$ cat src/rtl/pulse_meas_pkg.sv
// Shared types and constants for the pulse measurement block.
// FSM state encoding, logic-analyzer bit map and counter width default.
package pulse_meas_pkg;

    localparam int unsigned CNT_W_DEF = 32;

    typedef enum logic [2:0] {
        ST_IDLE      = 3'd0,
        ST_WAIT_RISE = 3'd1,
        ST_HIGH      = 3'd2,
        ST_LOW       = 3'd3,
        ST_DONE      = 3'd4
    } state_e;

    // Control bits on la_data_in (qualified by la_oenb at the wrapper)
    localparam int unsigned LA_ARM_BIT     = 0;
    localparam int unsigned LA_ABORT_BIT   = 1;
    localparam int unsigned LA_CNT_EN_BIT  = 2;
    localparam int unsigned LA_CNT_CLR_BIT = 3;

    // Readback field offsets on la_data_out
    localparam int unsigned LA_HIGH_W_OFS   = 0;
    localparam int unsigned LA_PERIOD_OFS   = 32;
    localparam int unsigned LA_EDGE_CNT_OFS = 64;
    localparam int unsigned LA_STATUS_OFS   = 96;

endpackage

$ cat src/rtl/pulse_meas_sync.sv
// Input conditioning: synchronizer, optional glitch filter, rise detector.
// Glitch filter is built only when PULSE_MEAS_GLITCH_FILTER_EN is defined.
module pulse_meas_sync #(
    parameter int unsigned SYNC_STAGES = 2,
    parameter int unsigned FILT_LEN    = 4
) (
    input  logic clk_i,
    input  logic rst_ni,
    input  logic pulse_i,
    output logic lvl_o,
    output logic rise_o
);

    logic [SYNC_STAGES-1:0] sync_q, sync_d;
    logic                   ps;
    logic                   lvl;
    logic                   lvl_dly_q, lvl_dly_d;

    always_comb begin
        sync_d    = {sync_q[SYNC_STAGES-2:0], pulse_i};
        lvl_dly_d = lvl;
    end

    assign ps = sync_q[SYNC_STAGES-1];

    always_ff @(posedge clk_i) begin
        if (!rst_ni) begin
            sync_q    <= '0;
            lvl_dly_q <= 1'b0;
        end else begin
            sync_q    <= sync_d;
            lvl_dly_q <= lvl_dly_d;
        end
    end

`ifdef PULSE_MEAS_GLITCH_FILTER_EN
    localparam int unsigned FC_W = $clog2(FILT_LEN + 1);

    logic            filt_q, filt_d;
    logic [FC_W-1:0] fcnt_q, fcnt_d;

    // Same delay on both edges keeps measured widths exact
    always_comb begin
        filt_d = filt_q;
        fcnt_d = '0;
        if (ps != filt_q) begin
            if (fcnt_q == FC_W'(FILT_LEN - 1)) filt_d = ps;
            else                               fcnt_d = fcnt_q + 1'b1;
        end
    end

    always_ff @(posedge clk_i) begin
        if (!rst_ni) begin
            filt_q <= 1'b0;
            fcnt_q <= '0;
        end else begin
            filt_q <= filt_d;
            fcnt_q <= fcnt_d;
        end
    end

    assign lvl = filt_q;
`else
    logic unused_filt;
    assign unused_filt = ^FILT_LEN;
    assign lvl         = ps;
`endif

    assign lvl_o  = lvl;
    assign rise_o = lvl & ~lvl_dly_q;

endmodule

$ cat src/rtl/pulse_meas.sv
// Single-shot pulse high-width / period measurement plus free-running edge counter.
// Optional PULSE_MEAS_GLITCH_FILTER_EN adds a FILT_LEN-cycle input filter.
module pulse_meas
    import pulse_meas_pkg::*;
#(
    parameter int unsigned CNT_W       = CNT_W_DEF,
    parameter int unsigned SYNC_STAGES = 2,
    parameter int unsigned FILT_LEN    = 4
) (
    input  logic             wb_clk_i,
    input  logic             wb_rst_ni,
    input  logic             pulse_i,
    input  logic             arm_i,
    input  logic             abort_i,
    input  logic             cnt_en_i,
    input  logic             cnt_clr_i,
    output logic             busy_o,
    output logic             valid_o,
    output logic             ovf_o,
    output logic [CNT_W-1:0] high_w_o,
    output logic [CNT_W-1:0] period_o,
    output logic [CNT_W-1:0] edge_cnt_o
);

    localparam logic [CNT_W-1:0] CNT_MAX = '1;

    logic lvl, rise;

    pulse_meas_sync #(
        .SYNC_STAGES (SYNC_STAGES),
        .FILT_LEN    (FILT_LEN)
    ) u_sync (
        .clk_i   (wb_clk_i),
        .rst_ni  (wb_rst_ni),
        .pulse_i (pulse_i),
        .lvl_o   (lvl),
        .rise_o  (rise)
    );

    state_e           state_q, state_d;
    logic [CNT_W-1:0] hc_q, hc_d, pc_q, pc_d;
    logic [CNT_W-1:0] high_w_q, high_w_d, period_q, period_d, edge_q, edge_d;
    logic             valid_q, valid_d, ovf_q, ovf_d;
    logic [CNT_W-1:0] hc_inc, pc_inc;

    assign hc_inc = hc_q + 1'b1;
    assign pc_inc = pc_q + 1'b1;

    always_comb begin
        state_d  = state_q;
        hc_d     = hc_q;
        pc_d     = pc_q;
        high_w_d = high_w_q;
        period_d = period_q;
        valid_d  = valid_q;
        ovf_d    = ovf_q;
        // abort blocks arm in the same cycle, even from IDLE
        if (abort_i) begin
            if (state_q != ST_IDLE) begin
                state_d = ST_IDLE;
                valid_d = 1'b0;
            end
        end else begin
            case (state_q)
                ST_IDLE, ST_DONE: begin
                    if (arm_i) begin
                        state_d = ST_WAIT_RISE;
                        valid_d = 1'b0;
                        ovf_d   = 1'b0;
                        hc_d    = '0;
                        pc_d    = '0;
                    end
                end
                ST_WAIT_RISE: begin
                    if (rise) begin
                        state_d = ST_HIGH;
                        hc_d    = CNT_W'(1);
                        pc_d    = CNT_W'(1);
                    end
                end
                ST_HIGH: begin
                    if (lvl) begin
                        hc_d = hc_inc;
                        pc_d = pc_inc;
                        if (hc_inc == CNT_MAX || pc_inc == CNT_MAX) begin
                            high_w_d = hc_inc;
                            period_d = pc_inc;
                            ovf_d    = 1'b1;
                            valid_d  = 1'b1;
                            state_d  = ST_DONE;
                        end
                    end else begin
                        high_w_d = hc_q;
                        pc_d     = pc_inc;
                        state_d  = ST_LOW;
                        if (pc_inc == CNT_MAX) begin
                            period_d = pc_inc;
                            ovf_d    = 1'b1;
                            valid_d  = 1'b1;
                            state_d  = ST_DONE;
                        end
                    end
                end
                ST_LOW: begin
                    if (rise) begin
                        period_d = pc_q;
                        valid_d  = 1'b1;
                        state_d  = ST_DONE;
                    end else begin
                        pc_d = pc_inc;
                        if (pc_inc == CNT_MAX) begin
                            period_d = pc_inc;
                            ovf_d    = 1'b1;
                            valid_d  = 1'b1;
                            state_d  = ST_DONE;
                        end
                    end
                end
                default: state_d = ST_IDLE;
            endcase
        end
    end

    always_comb begin
        edge_d = edge_q;
        if (cnt_clr_i)                                edge_d = '0;
        else if (rise && cnt_en_i && edge_q != CNT_MAX) edge_d = edge_q + 1'b1;
    end

    always_ff @(posedge wb_clk_i) begin
        if (!wb_rst_ni) begin
            state_q  <= ST_IDLE;
            hc_q     <= '0;
            pc_q     <= '0;
            high_w_q <= '0;
            period_q <= '0;
            valid_q  <= 1'b0;
            ovf_q    <= 1'b0;
            edge_q   <= '0;
        end else begin
            state_q  <= state_d;
            hc_q     <= hc_d;
            pc_q     <= pc_d;
            high_w_q <= high_w_d;
            period_q <= period_d;
            valid_q  <= valid_d;
            ovf_q    <= ovf_d;
            edge_q   <= edge_d;
        end
    end

    assign busy_o     = (state_q == ST_WAIT_RISE) || (state_q == ST_HIGH) || (state_q == ST_LOW);
    assign valid_o    = valid_q;
    assign ovf_o      = ovf_q;
    assign high_w_o   = high_w_q;
    assign period_o   = period_q;
    assign edge_cnt_o = edge_q;

endmodule

$ cat config.mk
export PLATFORM = ihp-sg13g2
export DESIGN_NAME = pulse_meas
export DESIGN_NICKNAME = d
export VERILOG_FILES = /design/src/rtl/pulse_meas_pkg.sv /design/src/rtl/pulse_meas_sync.sv /design/src/rtl/pulse_meas.sv
export SDC_FILE = /design/constraint.sdc
export NUM_CORES = 1
export LEC_CHECK = 0
export BUFFER_PORTS_ARGS = -buffer_cell sg13g2_buf_2
export CELL_PAD_IN_SITES_DETAIL_PLACEMENT = 1
export CELL_PAD_IN_SITES_GLOBAL_PLACEMENT = 1
export CORE_MARGIN = 18
export CORE_UTILIZATION = 40
export CTS_BUF_LIST = sg13g2_buf_4
export CTS_CLUSTER_SIZE = 4
export DETAILED_ROUTE_END_ITERATION = 12
export PLACE_DENSITY = 0.81
export RECOVER_POWER = 50
export SETUP_SLACK_MARGIN = 0.02
export SYNTH_ARGS = -nofsm -noshare
export SYNTH_HDL_FRONTEND = slang
export SYNTH_SLANG_ARGS = --single-unit
$ cat constraint.sdc
create_clock -name wb_clk_i -period 2.5 [get_ports wb_clk_i]
set_input_delay 0 -clock wb_clk_i [delete_from_list [all_inputs] [get_ports wb_clk_i]]
set_output_delay 0 -clock wb_clk_i [all_outputs]
set_load 0.01 [all_outputs]
# --- After elaboration in Yosys (flattened, before gate mapping) ---
# Index checks and enable logic that the tools add are counted.
word_totals:
  reg_bits: 168
  out_inout_bits: 99
  wordCells: 91
classes:
  addsub: 3
  n_eq_ne: 18
  muxes: 35
  bitwise_logic: 4
  reduce_logical: 21
op_table:
  columns: ["operator", "count"]
  rows:
  - ["2-to-1 mux 32 bit", 10]
  - ["case mux 32 bit (4 select lines)", 1]
  - ["adder 32 x 1 -> 32 bit, second input constant", 3]
  - ["case mux 32 bit (3 select lines)", 1]
  - ["equality test 32 bit, second input constant", 2]
  - ["case mux 32 bit (2 select lines)", 1]
  - ["inequality test 32 bit, second input constant", 1]
  - ["2-to-1 mux 3 bit", 9]
  - ["AND reduction 5 bit", 4]
  - ["case mux 3 bit (4 select lines)", 1]
  - ["2-to-1 mux 1 bit", 10]
  - ["inequality test 3 bit, second input constant", 3]
  - ["nonzero test 3 bit", 3]
  - ["inequality test 2 bit, second input constant", 4]
  - ["inequality test 4 bit, second input constant", 2]
  - ["nonzero test 4 bit", 2]
  - ["equality test 3 x 2 -> 1 bit, second input constant", 2]
  - ["case mux 1 bit (3 select lines)", 2]
  - ["AND reduction 3 bit", 2]
  - ["inequality test 2 x 1 -> 1 bit, second input constant", 2]
  - ["AND reduction 4 bit", 1]
  - ["OR reduction 2 bit", 2]
  - ["equality test 3 x 1 -> 1 bit, second input constant", 1]
  - ["equality test 3 bit, second input constant", 1]
  - ["other kinds (6)", 11]

# --- Depth between registers and ports, before layout ---
# Gate-level depths: netlist (run 1).
logic_depth:
  ltp_word: 7
  mapped_depth: 12
  ltp_nobuf: 7

# --- Cells and area by module ---
# Synthesis (run 1) repeated with hierarchy kept, for this count alone.
unflattened:
  hier_cells: 1241
  area_unflattened_um2: 18410.9
modules_own_cells:
  columns: ["mod", "instances", "cells_each", "area_each_um2", "seq_area_each_um2"]
  rows:
  - ["pulse_meas", 1, 1233, 18216.8, 8083.2]
  - ["pulse_meas_sync", 1, 8, 194.1, 147.0]

# --- Least setup slack after synthesis (run 1) ---
# No wires, ideal clock.
synth_timing:
  path_type: "register -> register"
  from: "register pc_q[3]"
  to: "register period_q[25] (netlist: period_o[25])"
  t_arrival_ps: 1773
  slack_ps: 598
  stages_incl_launch_ff: 13
  n_path_buf: 5
  synth_period_minus_slack_ps: 1902
  cell_sequence: "dfrbpq_1 -> buf_8 -> nand4_1 -> buf_2 -> nor4_2 -> xnor2_1 -> nor4_2 -> a221oi_1 -> buf_4 -> or2_1 -> buf_8 -> buf_8 -> o21ai_1"
synth_between:
  elab_chain_cells: 5
  elab_cells_between_ends: 10
  cone_classes: "1 x add/sub; 2 x eq/ne; 5 x mux; 2 x reduce/logical"
synth_lines:
  columns: ["item", "line_no", "text"]
  rows:
  - ["start, declared", "pulse_meas.sv:41", "logic [CNT_W-1:0] hc_q, hc_d, pc_q, pc_d;"]
  - ["start signal, assigned", "pulse_meas.sv:143", "pc_q <= pc_d;"]
  - ["adder 32 x 1 -> 32 bit (*)", "pulse_meas.sv:47", "assign pc_inc = pc_q + 1'b1;"]
  - ["equality test 32 bit", "pulse_meas.sv:85, pulse_meas.sv:96, pulse_meas.sv:111", null]
  - ["2-to-1 mux 32 bit or logical OR 1 bit (tied branches)", "pulse_meas.sv:96, pulse_meas.sv:111, pulse_meas.sv:85", null]
  - ["2-to-1 mux 32 bit (tied with other cells)", "pulse_meas.sv:105", "if (rise) begin"]
  - ["case mux 32 bit (2 select lines) or AND reduction 3 bit (tied branches)", null, null]
  - ["end signal, assigned", "pulse_meas.sv:145", "period_q <= period_d;"]
  - ["end, declared", "pulse_meas.sv:42", "logic [CNT_W-1:0] high_w_q, high_w_d, period_q, period_d, edge_q, edge_d;"]
# Mark *: on every way between the ends. The rest lies on a longest branch, timed or not. The select of a mux whose other input is x is not followed.
# A chain may end at the register's enable or synchronous reset.

# --- Worst setup path after layout (run 1) ---
layout_timing:
  from: "register pc_q[1]"
  to: "register period_q[15] (netlist: period_o[15])"
# The elaborated chain is that of the path after synthesis.

==> run summary, run 1 <==
The largest single stage delay on the critical path is 0.27 ns. Worst min-delay path class: input pin to register. The tools report the number of endpoints with negative hold slack in the final report as 0. The final layout contains 1,610 nets. Once detail routing completed, the nets flagged for antenna violations numbered 0.

VDD sags by at most 3780 uV. Entering global routing, the biggest net connects 17 pins. Static timing analysis puts the maximum clock frequency at 444 MHz. The run gives 0 as the number of diodes added for antenna fixing. In the routed design, unresolved DRC markers number 0. The first global-routing pass estimated 70,300 um of wire. The synthesized netlist occupies a cell area of 18,900 sq um.

The die footprint is 64,300 sq um. At the later pin of the worst-skew pair, clock insertion delay measures 0.41 ns. The leakage component of the power was 1490 nW. CTS placed an instance of buf_4 at the clock tree root. In this run the count of I/O pins placed on the die edge is 106.

The run gives 0 as the aggregate global routing overflow. TritonCTS built the clock tree. The power density over cell area was 246 nW/um^2.

Measured along the y axis, the die boundary spans 254 um. The logs give 9.07% for the global-route total usage across every layer and 0 for the final count of pins violating max slew. For the count of standard-cell rows, the log shows 57. The tools report the number of well taps as 0.

The area growth from synthesis to layout is 13.5%. The run gives 32 as the number of different library cells in the post-synthesis netlist. In this run the standard cell core region covers 46,700 sq um.

The data arrival time of the critical path was 2.51 ns. The number of instances in the synthesized netlist came out at 1,294. The placed instance count is 1,542. Counting every sink on the clock net gives 168. The worst-case hold slack is 0.220 ns, and the setup slack after layout is 0.247 ns. The count of endpoints failing setup in the final report was 0.

The logs give 4 for the first-pass iteration count of the detailed router and 5 for the H-tree depth reported by CTS. dfrbpq_1 takes more of the synthesized area than any other cell. The post-layout instance count excluding filler cells came out at 1,609.

The initial utilization of the core area, before any placement, comes to 40.5%. In this run the tool buffered the top-level ports with 105 buffer cells. The sequential element share of the synthesized area came out at 43.5%. The iteration-0 DRC count of the detailed router is 523, and the detailed-placement wirelength estimate is 34,400 um.

In this run, synthesis produced a sequential element count of 168. The detailed router placed 9,931 vias in this run. The width of the chip was 254 um. Setup repair after global routing left no endpoint under its margin. The wire length per cell after detailed routing works out to 27.4 um.

In the synthesized netlist the dominant register cell turns out to be dfrbpq_1. The fill cell total of the finished layout is 3,408, and the fraction of final layout cells with drive strength greater than 1 is 4.04%. In this run the biggest area consumer among cell types represents 43.5% of the synthesized area. No sink is reached through more buffers than the 3 on the longest clock path. The warning count from the yosys run was 1.

In this run the tightest slew margin relative to its limit is 82.4%. Power comes to 5.28 mW. The area of all placed cells without fillers was 21,500 sq um. Between clock sinks in the finished design, the worst skew comes to 0.0253 ns. The critical setup path kind is register to register. The final sum of negative setup slack is 0 ns, and the slew of the pin with the lowest slew margin is 0.440 ns. The number of clock buffers inserted by TritonCTS is 49, and the clock transition at the registers of the reported paths is 0.05 ns. In this run, post-CTS repair resized a total of 0 instances. The final weighted congestion of routability-driven global placement came out at 0.513.

The tools report the placed cell area as 20,800 sq um. In the routed layout, each cell is associated on average with a via count of 6.17. Yosys attributes the largest share of cell area to dfrbpq_1 43%, nor2_1 6.1%, o21ai_1 5.0%, buf_1 4.8%, a21oi_1 4.2%. The slowest cell on the critical path is dfrbpq_1. The tools report the type of element capturing the critical path as a register. Of all nets on the critical path, the largest fanout is 8. The smallest clock period supported by the final layout is computed as 2.25 ns.

The initial antenna violation count is 0. The run finished, with violations left. For the worst setup path, the data required time is 2.75 ns. The tools report the minimum setup slack after placement as 0.222 ns.

STA classifies the critical path startpoint as a register. For the max-fanout violation count, the log shows 1. Across the run, the number of max-cap violations was 0. Of the available clock period, the critical path in the final layout requires 90.1%. Summed over all layers, the routed wires come to 44,200 um.

The final reports fail on fanout limit. Cells fill 46.0% of the core in the end. The critical path goes through nand4_1, nor4_2, buf_1, nand3_1, nand2_1, nand2_1, buf_1, a21o_1, a221oi_1. Mean area per synthesized cell: 14.6 sq um.

The number of global-route vias before repair was 10,400.
-- registers in the layout, indices dropped and copies added, names as in the netlist --
signal	flops
edge_cnt_o	32
hc_q	32
ovf_o	1
pc_q	32
valid_o	1
u_sync.lvl_dly_q	1
high_w_o	32
u_sync.sync_q	2
state_q	3
period_o	32
-- kinds of logic after synthesis --
group | share of synthesized area [%]
multiplexers | 0.192
AO/OA/AOI/OAI | 15.7
buffers and inverters | 8.22
flip-flops | 43.5
other | 0.0383
XOR/XNOR | 4.90
AND/OR/NAND/NOR | 27.5
-- layout by cell type, fill, tap and decap left out, drive strengths merged, types with 35 or more instances in the layout --
cell / n
nor2: 160
nand4: 66
xnor2: 39
nor3: 55
a21oi: 88
nand2: 58
and2: 38
buf: 289
tiehi: 168
inv: 54
o21ai: 104
dfrbpq: 168
nor2b: 42
a21o: 35
nand3: 52
-- cell usage after synthesis (6+ instances only) --
master,n
a21o_1,35
a21oi_1,88
a221oi_1,29
a22oi_1,33
and2_1,38
and3_1,18
and4_1,16
buf_1,125
buf_2,21
buf_8,7
dfrbpq_1,168
inv_1,46
nand2_1,58
nand2b_1,9
nand3_1,52
nand3b_1,21
nand4_1,66
nor2_1,158
nor2b_1,42
nor3_1,55
nor4_1,15
o21ai_1,104
or2_1,6
or3_1,6
xnor2_1,39
xor2_1,25
-- area by class of cell --
cell class / instances / area, sq um / share of cell area, %
Tie cell: 168 / 1220 / 5.67
Clock buffer: 49 / 711 / 3.31
Multi-Input combinational cell: 923 / 9150 / 42.6
Sequential cell: 168 / 8230 / 38.3
Clock inverter: 8 / 43.5 / 0.203
Inverter: 46 / 250 / 1.16
Timing Repair Buffer: 247 / 1890 / 8.80
-- power by group --
group,switching (mW),total [mW],internal (mW)
clock,0.717,1.45,0.727
sequential,0.00482,3.64,3.63
combinational,0.141,0.192,0.0511
-- worst paths after layout --
check,end,startpoint,slack [ns],depth (start not counted)
hold reg to reg,u_sync.sync_q[1],u_sync.sync_q[0],0.29,1
hold / removal,u_sync.sync_q[1],wb_rst_ni,0.22,3
setup reg to reg,period_o[15],pc_q[1],0.25,9
setup / recovery,period_o[15],pc_q[1],0.25,9
-- routing by layer --
metal / track usage [%] / wire, um / vias to the layer above
Metal5: 0 / 17 / -
Metal4: 0.0672 / 1010 / 4
Metal3: 14.3 / 19700 / 158
Metal2: 22.8 / 23400 / 4675
Metal1: - / - / 5094
-- repair_timing --
action,in CTS,in global routing
endpoints found under the setup margin,0,7
endpoints found under the hold margin,14,1
hold buffers,6,1
setup buffers,0,3
-- worst max-delay path: cells and delay by family, from the launching register on --
kind / cells / cell delay [ns]
DFF: 1 / 0.27
and+or+nand+nor: 5 / 1.15
AOI/OAI and AO/OA: 2 / 0.28
buffers and inverters: 2 / 0.40
No activity file was read; power rests on OpenSTA's default activity.
==> run 2: changes to the inputs <==
--- a/config.mk
+++ b/config.mk
@@ -13,7 +13,7 @@
 export CTS_BUF_LIST = sg13g2_buf_4
 export CTS_CLUSTER_SIZE = 4
 export DETAILED_ROUTE_END_ITERATION = 12
-export PLACE_DENSITY = 0.81
+export PLACE_DENSITY_LB_ADDON = 0.1
 export RECOVER_POWER = 50
 export SETUP_SLACK_MARGIN = 0.02
 export SYNTH_ARGS = -nofsm -noshare
==> run 2 against run 1 <==
- the run still ends with fanout limit unresolved
- global-route usage about the same
- critical path depth up 2
- first-iteration DRC count up 14%
- combinational power about the same
- register-to-register slack about the same
- wire length up 0.81%
- clock power about the same
- cell area down 0.17%
- core utilization down 0.078 points
- critical path type unchanged
- critical endpoint is now period_o[4]
- largest cell class unchanged
==> run summary, run 2 (same netlist as run 1, synthesis figures left out) <==
The run finished, with violations left. The final reports fail on fanout limit. The delay of the slowest cell on the worst path is 0.33 ns (+0.06 ns). The tightest min-delay check is of the input pin to register type. The total of max-cap violations is 0 (unchanged).

The tools report the worst-case clock skew as 0.0194 ns (-0.00595 ns). Sum of buffers and inverters on the critical path: 4 (+2). The clock transition at the registers of the reported paths is 0.05 ns (about the same), and the layout overhead on the synthesized area is 13.3%.

The insertion delay to the later sink of the worst-skew pair is 0.40 ns (about the same). For the final weighted congestion of routability-driven global placement, the log shows 0.508 (-1.1%). Origin of the worst setup path: pc_q[2].

Time the final worst path needs with I/O delays and setup: 2.24 ns (-0.0148 ns). The length of routed Metal4 wiring came out at 892 um (-12%). The root buffer cell chosen for the clock tree is buf_4.

The aggregate global routing overflow came out at 0 (unchanged). Counting stages on the worst path, the most repeated cell is buf_1. The worst slew margin relative to its limit was 80.8% (-1.6 points); the leakage component of the power was 1490 nW (+0.16%). For the max-fanout violation count, the log shows 1 (unchanged).

For the number of global-route vias before repair, the log shows 10,100 (-2.3%). The instance count on the critical path was 11 (+2). Top-level port count: 106 (unchanged). The worst-case reg-to-reg path depth was 11 (+2).

TritonCTS built the clock tree. The logs give 21,500 sq um (-0.17%) for the area of all placed cells without fillers and 0 (unchanged) for the DRC violation count after routing. The die footprint is 64,300 sq um (unchanged). In this run the critical register-to-register path is captured at period_o[4]. The overall routed net length came out at 44,500 um (+0.81%). The worst setup path is captured at a register. The tools report the minimum setup slack after placement as 0.183 ns (-0.0389 ns). The number of buffers inserted by port buffering came out at 105 (unchanged). Traced cell by cell, the critical path runs through nand4_1, nor4_2, buf_1, nand3_1, a21oi_1, a221oi_1, buf_2, buf_1, buf_1, a21o_1, a221oi_1. For the worst-case hold slack, the log shows 0.223 ns (+0.00286 ns). The data arrival time of the critical path is 2.49 ns (-0.02 ns).

The library cell used most frequently in the layout, excluding fill and tap cells, is buf_1. The width of the chip came out at 254 um (unchanged). The run gives 17 (unchanged) as the pin count of the biggest net entering global routing.

The kind of start point of the critical path was a register. Setup repair after global routing left no endpoint under its margin. For the count of standard-cell rows, the log shows 57 (unchanged). The detailed-placement wirelength estimate came out at 34,400 um (about the same). The critical setup path kind was register to register.

Number of diodes added for antenna fixing: 0 (unchanged). Post-layout instance count excluding filler cells: 1,606 (-0.19%). The logs give 0 ns (unchanged) for the final sum of negative setup slack and 0 (unchanged) for the count of endpoints failing setup in the final report. The placed instance count is 1,541 (-0.065%). Final core utilization: 45.9% (-0.078 points). The maximum fanout along the worst path was 7 (-1); the H-tree depth reported by CTS was 5 (unchanged).

The critical path ends at period_o[4]. The tools report the fill cell total of the finished layout as 3,406 (-0.059%). The tools report the first-pass GRT wire length as 70,000 um (-0.48%). In the layout the commonest cells are 229 x buf_1, 168 x dfrbpq_1, 168 x tiehi. The largest vdd supply drop was 3260 uV (-14%); the global-route total usage across every layer was 9.08% (+0.016 points).

The logs give 2.75 ns (about the same) for the required time of the critical path and 0.262 ns (+0.0148 ns) for the setup slack after layout. For the worst-case register-to-register setup slack, the log shows 0.26 ns (about the same). The logs give 447 MHz (+0.66%) for the peak clock frequency supported by timing and 5.27 mW (-0.10%) for the power after layout. For the final count of pins violating max slew, the log shows 0 (unchanged).

Dominant delay contributor by cell family on the critical path: simple AND/OR/NAND/NOR gates. The run gives 4 (unchanged) as the first-pass iteration count of the detailed router. The slowest cell on the critical path is nand4_1.

The remaining antenna violation count after routing is 0 (unchanged). In this run the critical register-to-register path is launched from pc_q[2]. The vertical extent of the die is 254 um (unchanged). The initial cell density of the core is 40.5% (unchanged), and the fraction of final layout cells with drive strength greater than 1 is 3.86% (-0.18 points). The run gives 46,700 sq um (unchanged) as the area of the core region. The initial antenna violation count came out at 0 (unchanged).

The tools report the number of nets in the final layout as 1,607 (-0.19%). The share of the cycle needed by the critical path after routing came out at 89.5% (-0.59 points). The detailed-route vias per instance was 6.09 (-1.4%); the iteration-0 DRC count of the detailed router was 595 (+14%). The total clock sinks is 168 (unchanged). The number of well taps was 0 (unchanged); the routed length on Metal3 was 19,900 um (+0.85%). The count of vias placed by the detailed router was 9,778 (-1.5%). The slew of the pin with the lowest slew margin was 0.481 ns (+0.0405 ns); the maximum buffer depth of the clock tree was 3 (unchanged). The wire length per cell after detailed routing was 27.7 um (+1.0%); the placed cell area was 20,800 sq um (about the same).

The tools report the number of endpoints with negative hold slack in the final report as 0 (unchanged). The power density over cell area is 246 nW/um^2 (about the same). The number of clock buffers inserted by TritonCTS was 49 (unchanged). The routed length on Metal2 came out at 23,700 um (+1.4%).
## run 2: what timing repair did
| action | in CTS | in global routing |
|---|---|---|
| hold buffers | 7 | 0 |
| endpoints found under the hold margin | 11 | 0 |
| resized for setup | 0 | 0 |
| endpoints found under the setup margin | 0 | 22 |
| setup buffers | 0 | 1 |
## run 2: area by class of cell
| cell class | count | area, sq um | share of cell area [%] |
|---|---|---|---|
| clock buffers | 49 | 711 | 3.31 |
| flip-flops and latches | 168 | 8230 | 38.4 |
| multi-input cells | 923 | 9150 | 42.6 |
| clock inverters | 8 | 43.5 | 0.203 |
| tie cells | 168 | 1220 | 5.68 |
| repair buffers | 244 | 1850 | 8.64 |
| inverters | 46 | 250 | 1.17 |
## run 2: worst min-delay path by stage
| stage | start | depth (start not counted) | endpoint | slack (ns) |
|---|---|---|---|---|
| floorplan | pulse_i | 1 | u_sync.sync_q[0] | 0.09 |
| global placement | pulse_i | 2 | u_sync.sync_q[0] | 0.18 |
| detailed placement | pulse_i | 2 | u_sync.sync_q[0] | 0.18 |
| CTS | wb_rst_ni | 3 | u_sync.sync_q[1] | 0.14 |
| global route | wb_rst_ni | 3 | u_sync.sync_q[1] | 0.19 |
| finish | wb_rst_ni | 3 | u_sync.sync_q[1] | 0.22 |
## run 2: worst min-delay path, cell delays in order
cell           delay, ns
dlygate4sd3_1       0.36
buf_1               0.13
and2_1              0.09
## run 2: layer usage
layer	share of wire, %	global-route usage (%)
Metal4	2.0	0.0538
Metal5	0.022	0
Metal2	53	22.7
Metal3	45	14.5
## run 2: where the power goes
group	total, mW	internal, mW	switching [mW]
clock	1.44	0.727	0.713
sequential	3.64	3.63	0.00453
combinational	0.192	0.0507	0.141
total	5.27	4.41	0.858
==> run 3: changes to the inputs <==
--- a/config.mk
+++ b/config.mk
@@ -6,8 +6,8 @@
 export NUM_CORES = 1
 export LEC_CHECK = 0
 export BUFFER_PORTS_ARGS = -buffer_cell sg13g2_buf_2
-export CELL_PAD_IN_SITES_DETAIL_PLACEMENT = 1
-export CELL_PAD_IN_SITES_GLOBAL_PLACEMENT = 1
+export CELL_PAD_IN_SITES_DETAIL_PLACEMENT = 2
+export CELL_PAD_IN_SITES_GLOBAL_PLACEMENT = 2
 export CORE_MARGIN = 18
 export CORE_UTILIZATION = 40
 export CTS_BUF_LIST = sg13g2_buf_4
@@ -16,6 +16,7 @@
 export PLACE_DENSITY_LB_ADDON = 0.1
 export RECOVER_POWER = 50
 export SETUP_SLACK_MARGIN = 0.02
+export SKIP_CTS_REPAIR_TIMING = 1
 export SYNTH_ARGS = -nofsm -noshare
 export SYNTH_HDL_FRONTEND = slang
 export SYNTH_SLANG_ARGS = --single-unit
==> run 3 against run 2 <==
- the run still ends with fanout limit unresolved
- critical path depth is the same
- combinational power is essentially flat
- core utilization grew 0.19 points
- global-route usage grew 0.61 points
- cell area grew 0.41%
- critical endpoint is now high_w_o[13]
- largest power group unchanged
- highest routed layer unchanged
==> run summary, run 3 (same netlist as run 1, synthesis figures left out) <==
The run finished, with violations left. The final reports fail on fanout limit. The tools report the DRC violation count after routing as 0 (unchanged).

The post-layout instance count excluding filler cells was 1,618 (+0.75%); the count of vias placed by the detailed router was 9,890 (+1.1%). Cell at the root of the clock tree: buf_4. The most numerous cell type found on the critical path is buf_1. The worst hold path depth was 4 (+1).

The share of the cycle needed by the critical path after routing came out at 89.4% (-0.14 points). Uppermost metal layer occupied by signal nets: Metal5. The tools report the overall routed net length as 47,500 um (+6.7%).

Switching share of power: 16.4% (+0.16 points). For the largest vdd supply drop, the log shows 9510 uV (+190%). The die footprint is 64,300 sq um (unchanged), and the sequential group share of total power is 68.9% (about the same). The worst setup path is captured at a register.

The initial antenna violation count came out at 0 (unchanged). The power density over cell area came out at 245 nW/um^2 (-0.21%). The worst register-to-register path begins at pc_q[2]. The maximum buffer depth of the clock tree is 3 (unchanged), and the data arrival time of the critical path is 2.48 ns (about the same). The maximum fanout along the worst path is 7 (unchanged).

The max-fanout violation count was 1 (unchanged). Leakage component of the power: 1590 nW (+6.7%). The logs give 49 (unchanged) for the number of clock buffers inserted by TritonCTS and 10,700 (+6.2%) for the number of global-route vias before repair. The switching power of the nets is 0.868 mW (+1.2%). The tools report the number of nets in the final layout as 1,619 (+0.75%). Total clock sinks: 168 (unchanged). The routed length on Metal3 was 20,800 um (+4.4%); the final core utilization was 46.1% (+0.19 points). H-tree depth reported by CTS: 5 (unchanged). The share of power burned in combinational logic was 3.7% (about the same). The final weighted congestion of routability-driven global placement is 0.494 (-2.8%), and the global-route total usage across every layer is 9.70% (+0.61 points).

Cell-internal power: 4.41 mW (about the same). The detailed-placement wirelength estimate came out at 37,000 um (+7.5%). The aggregate global routing overflow was 0 (unchanged). On the critical path the largest part of the delay comes from simple AND/OR/NAND/NOR gates. The run gives 27.4% (about the same) as the clock network fraction of design power.

The tools report the area of the core region as 46,700 sq um (unchanged). The worst hold path endpoint was edge_cnt_o[15]. The pin count of the biggest net entering global routing came out at 17 (unchanged). The required time of the critical path was 2.74 ns (about the same); the number of buffers inserted by port buffering was 105 (unchanged).

The total of max-cap violations is 0 (unchanged). The library cell used most frequently in the layout, excluding fill and tap cells, is buf_1. The first-pass iteration count of the detailed router was 4 (unchanged); the insertion delay to the later sink of the worst-skew pair was 0.40 ns (about the same). The placed instance count is 1,552 (+0.71%), and the delay of the slowest cell on the worst path is 0.26 ns (-0.07 ns). Traced cell by cell, the critical path runs through nand4_1, buf_1, nor2_1, xnor2_1, nor4_2, buf_1, a221oi_1, buf_1, buf_1, nor2b_1, nor3_1. Remaining antenna violation count after routing: 0 (unchanged). Peak clock frequency supported by timing: 447 MHz (+0.15%).

The tools report the worst-case clock skew as 0.0154 ns (-0.00395 ns). The worst setup path is launched from a register. The tools report the number of endpoints with negative hold slack in the final report as 0 (unchanged). The clock transition at the registers of the reported paths was 0.05 ns (about the same). The logs give 745 um (-16%) for the length of routed Metal4 wiring and 0 ns (unchanged) for the final sum of negative setup slack. The min-delay analysis places its worst path in the category input pin to register. Top-level port count: 106 (unchanged). For the minimum setup slack after placement, the log shows 0.115 ns (-0.0680 ns). Slew of the pin with the lowest slew margin: 0.472 ns (-0.00880 ns). The worst setup path is of the register to register kind. The iteration-0 DRC count of the detailed router came out at 449 (-25%).

The detailed-route vias per instance works out to 6.11 (+0.40%). The worst reg2reg path endpoint is high_w_o[13]. The count of endpoints failing setup in the final report was 0 (unchanged); the final count of pins violating max slew was 0 (unchanged).

The worst hold path begins at cnt_clr_i. In the layout the commonest cells are 240 x buf_1, 168 x dfrbpq_1, 168 x tiehi. The setup slack after layout was 0.265 ns (+0.00340 ns); the worst-case register-to-register setup slack was 0.26 ns (about the same). TritonCTS built the clock tree. The routed length on Metal2 was 26,000 um (+9.5%); the count of standard-cell rows was 57 (unchanged). The wire length per cell after detailed routing works out to 29.4 um (+5.9%). The worst-case reg-to-reg path depth came out at 11 (unchanged).

Compared with the post-synthesis result, the final layout area differs by 13.7%. The run gives 0 (unchanged) as the number of well taps. The initial cell density of the core was 40.5% (unchanged); the time the final worst path needs with I/O delays and setup was 2.24 ns (-0.00340 ns). The number of diodes added for antenna fixing came out at 0 (unchanged). The sum of buffers and inverters on the critical path was 4 (unchanged). The fraction of final layout cells with drive strength greater than 1 came out at 3.96% (+0.095 points). The first-pass GRT wire length is 74,900 um (+7.0%), and the vertical extent of the die is 254 um (unchanged). Setup repair after global routing left no endpoint under its margin. The worst slew margin relative to its limit was 81.2% (+0.35 points).

The largest individual stage delay along the critical path comes from the cell dfrbpq_1. The width of the chip works out to 254 um (unchanged).
-- run 3: changes by cell type in the layout (fill, tap and decap cells not counted) --
cell / change
buf_1: +11
nor2_2: +1
nor2_1: -1
buf_4: -1
buf_2: +2
-- run 3: worst max path at each step --
stage / start / endpoint / slack [ns] / depth (start not counted)
floorplan: pc_q[3] / period_o[25] / 0.60 / 12
global placement: hc_q[3] / period_o[17] / 0.20 / 8
detailed placement: hc_q[3] / period_o[12] / 0.12 / 8
CTS: hc_q[3] / period_o[12] / 0.08 / 8
global route: pc_q[2] / high_w_o[13] / 0.02 / 11
finish: pc_q[2] / high_w_o[13] / 0.26 / 11
-- run 3: tightest hold or removal path, delay by kind of cell --
| family | cells | cell delay (ns) |
|---|---|---|
| AND/OR/NAND/NOR | 2 | 0.22 |
| buffers and inverters | 2 | 0.41 |
-- run 3: power groups by stage --
stage / Combinational, mW / Clock (mW) / Sequential, mW
final: 0.195 / 1.45 / 3.64
after global routing: 0.222 / 1.60 / 3.63
after floorplan: 0.124 / 0 / 3.69
after global placement: 0.180 / 0 / 3.69
after detailed placement: 0.183 / 0 / 3.69
after CTS: 0.184 / 1.48 / 3.64
-- run 3: cell type report --
class                      instances  area, sq um
sequential                       168         8230
fill                            3227        25200
timing repair buffer             256         1940
inverter                          46          250
tie                              168         1220
multi-input combinational        923         9150
clock buffer                      49          711
clock inverter                     8         43.5
-- run 3: routing by layer --
layer | vias to the layer above | global-route usage [%]
Metal1 | 5101 | -
Metal2 | 4693 | 24.5
Metal3 | 94 | 15.2
Metal4 | 2 | 0
Metal5 | - | 0
-- run 3: through the flow --
| step | cell area (sq um) | hold WS, ns | total power [mW] |
|---|---|---|---|
| 2_1_floorplan | 20200 | 0.0913 | 3.81 |
| 3_3_place_gp | 20800 | 0.177 | 3.87 |
| 3_5_place_dp | 20800 | 0.173 | 3.87 |
| 4_1_cts | 21600 | -0.244 | 5.30 |
| 5_1_grt | 21500 | 0.242 | 5.46 |
| 6_report | 21500 | 0.267 | 5.28 |
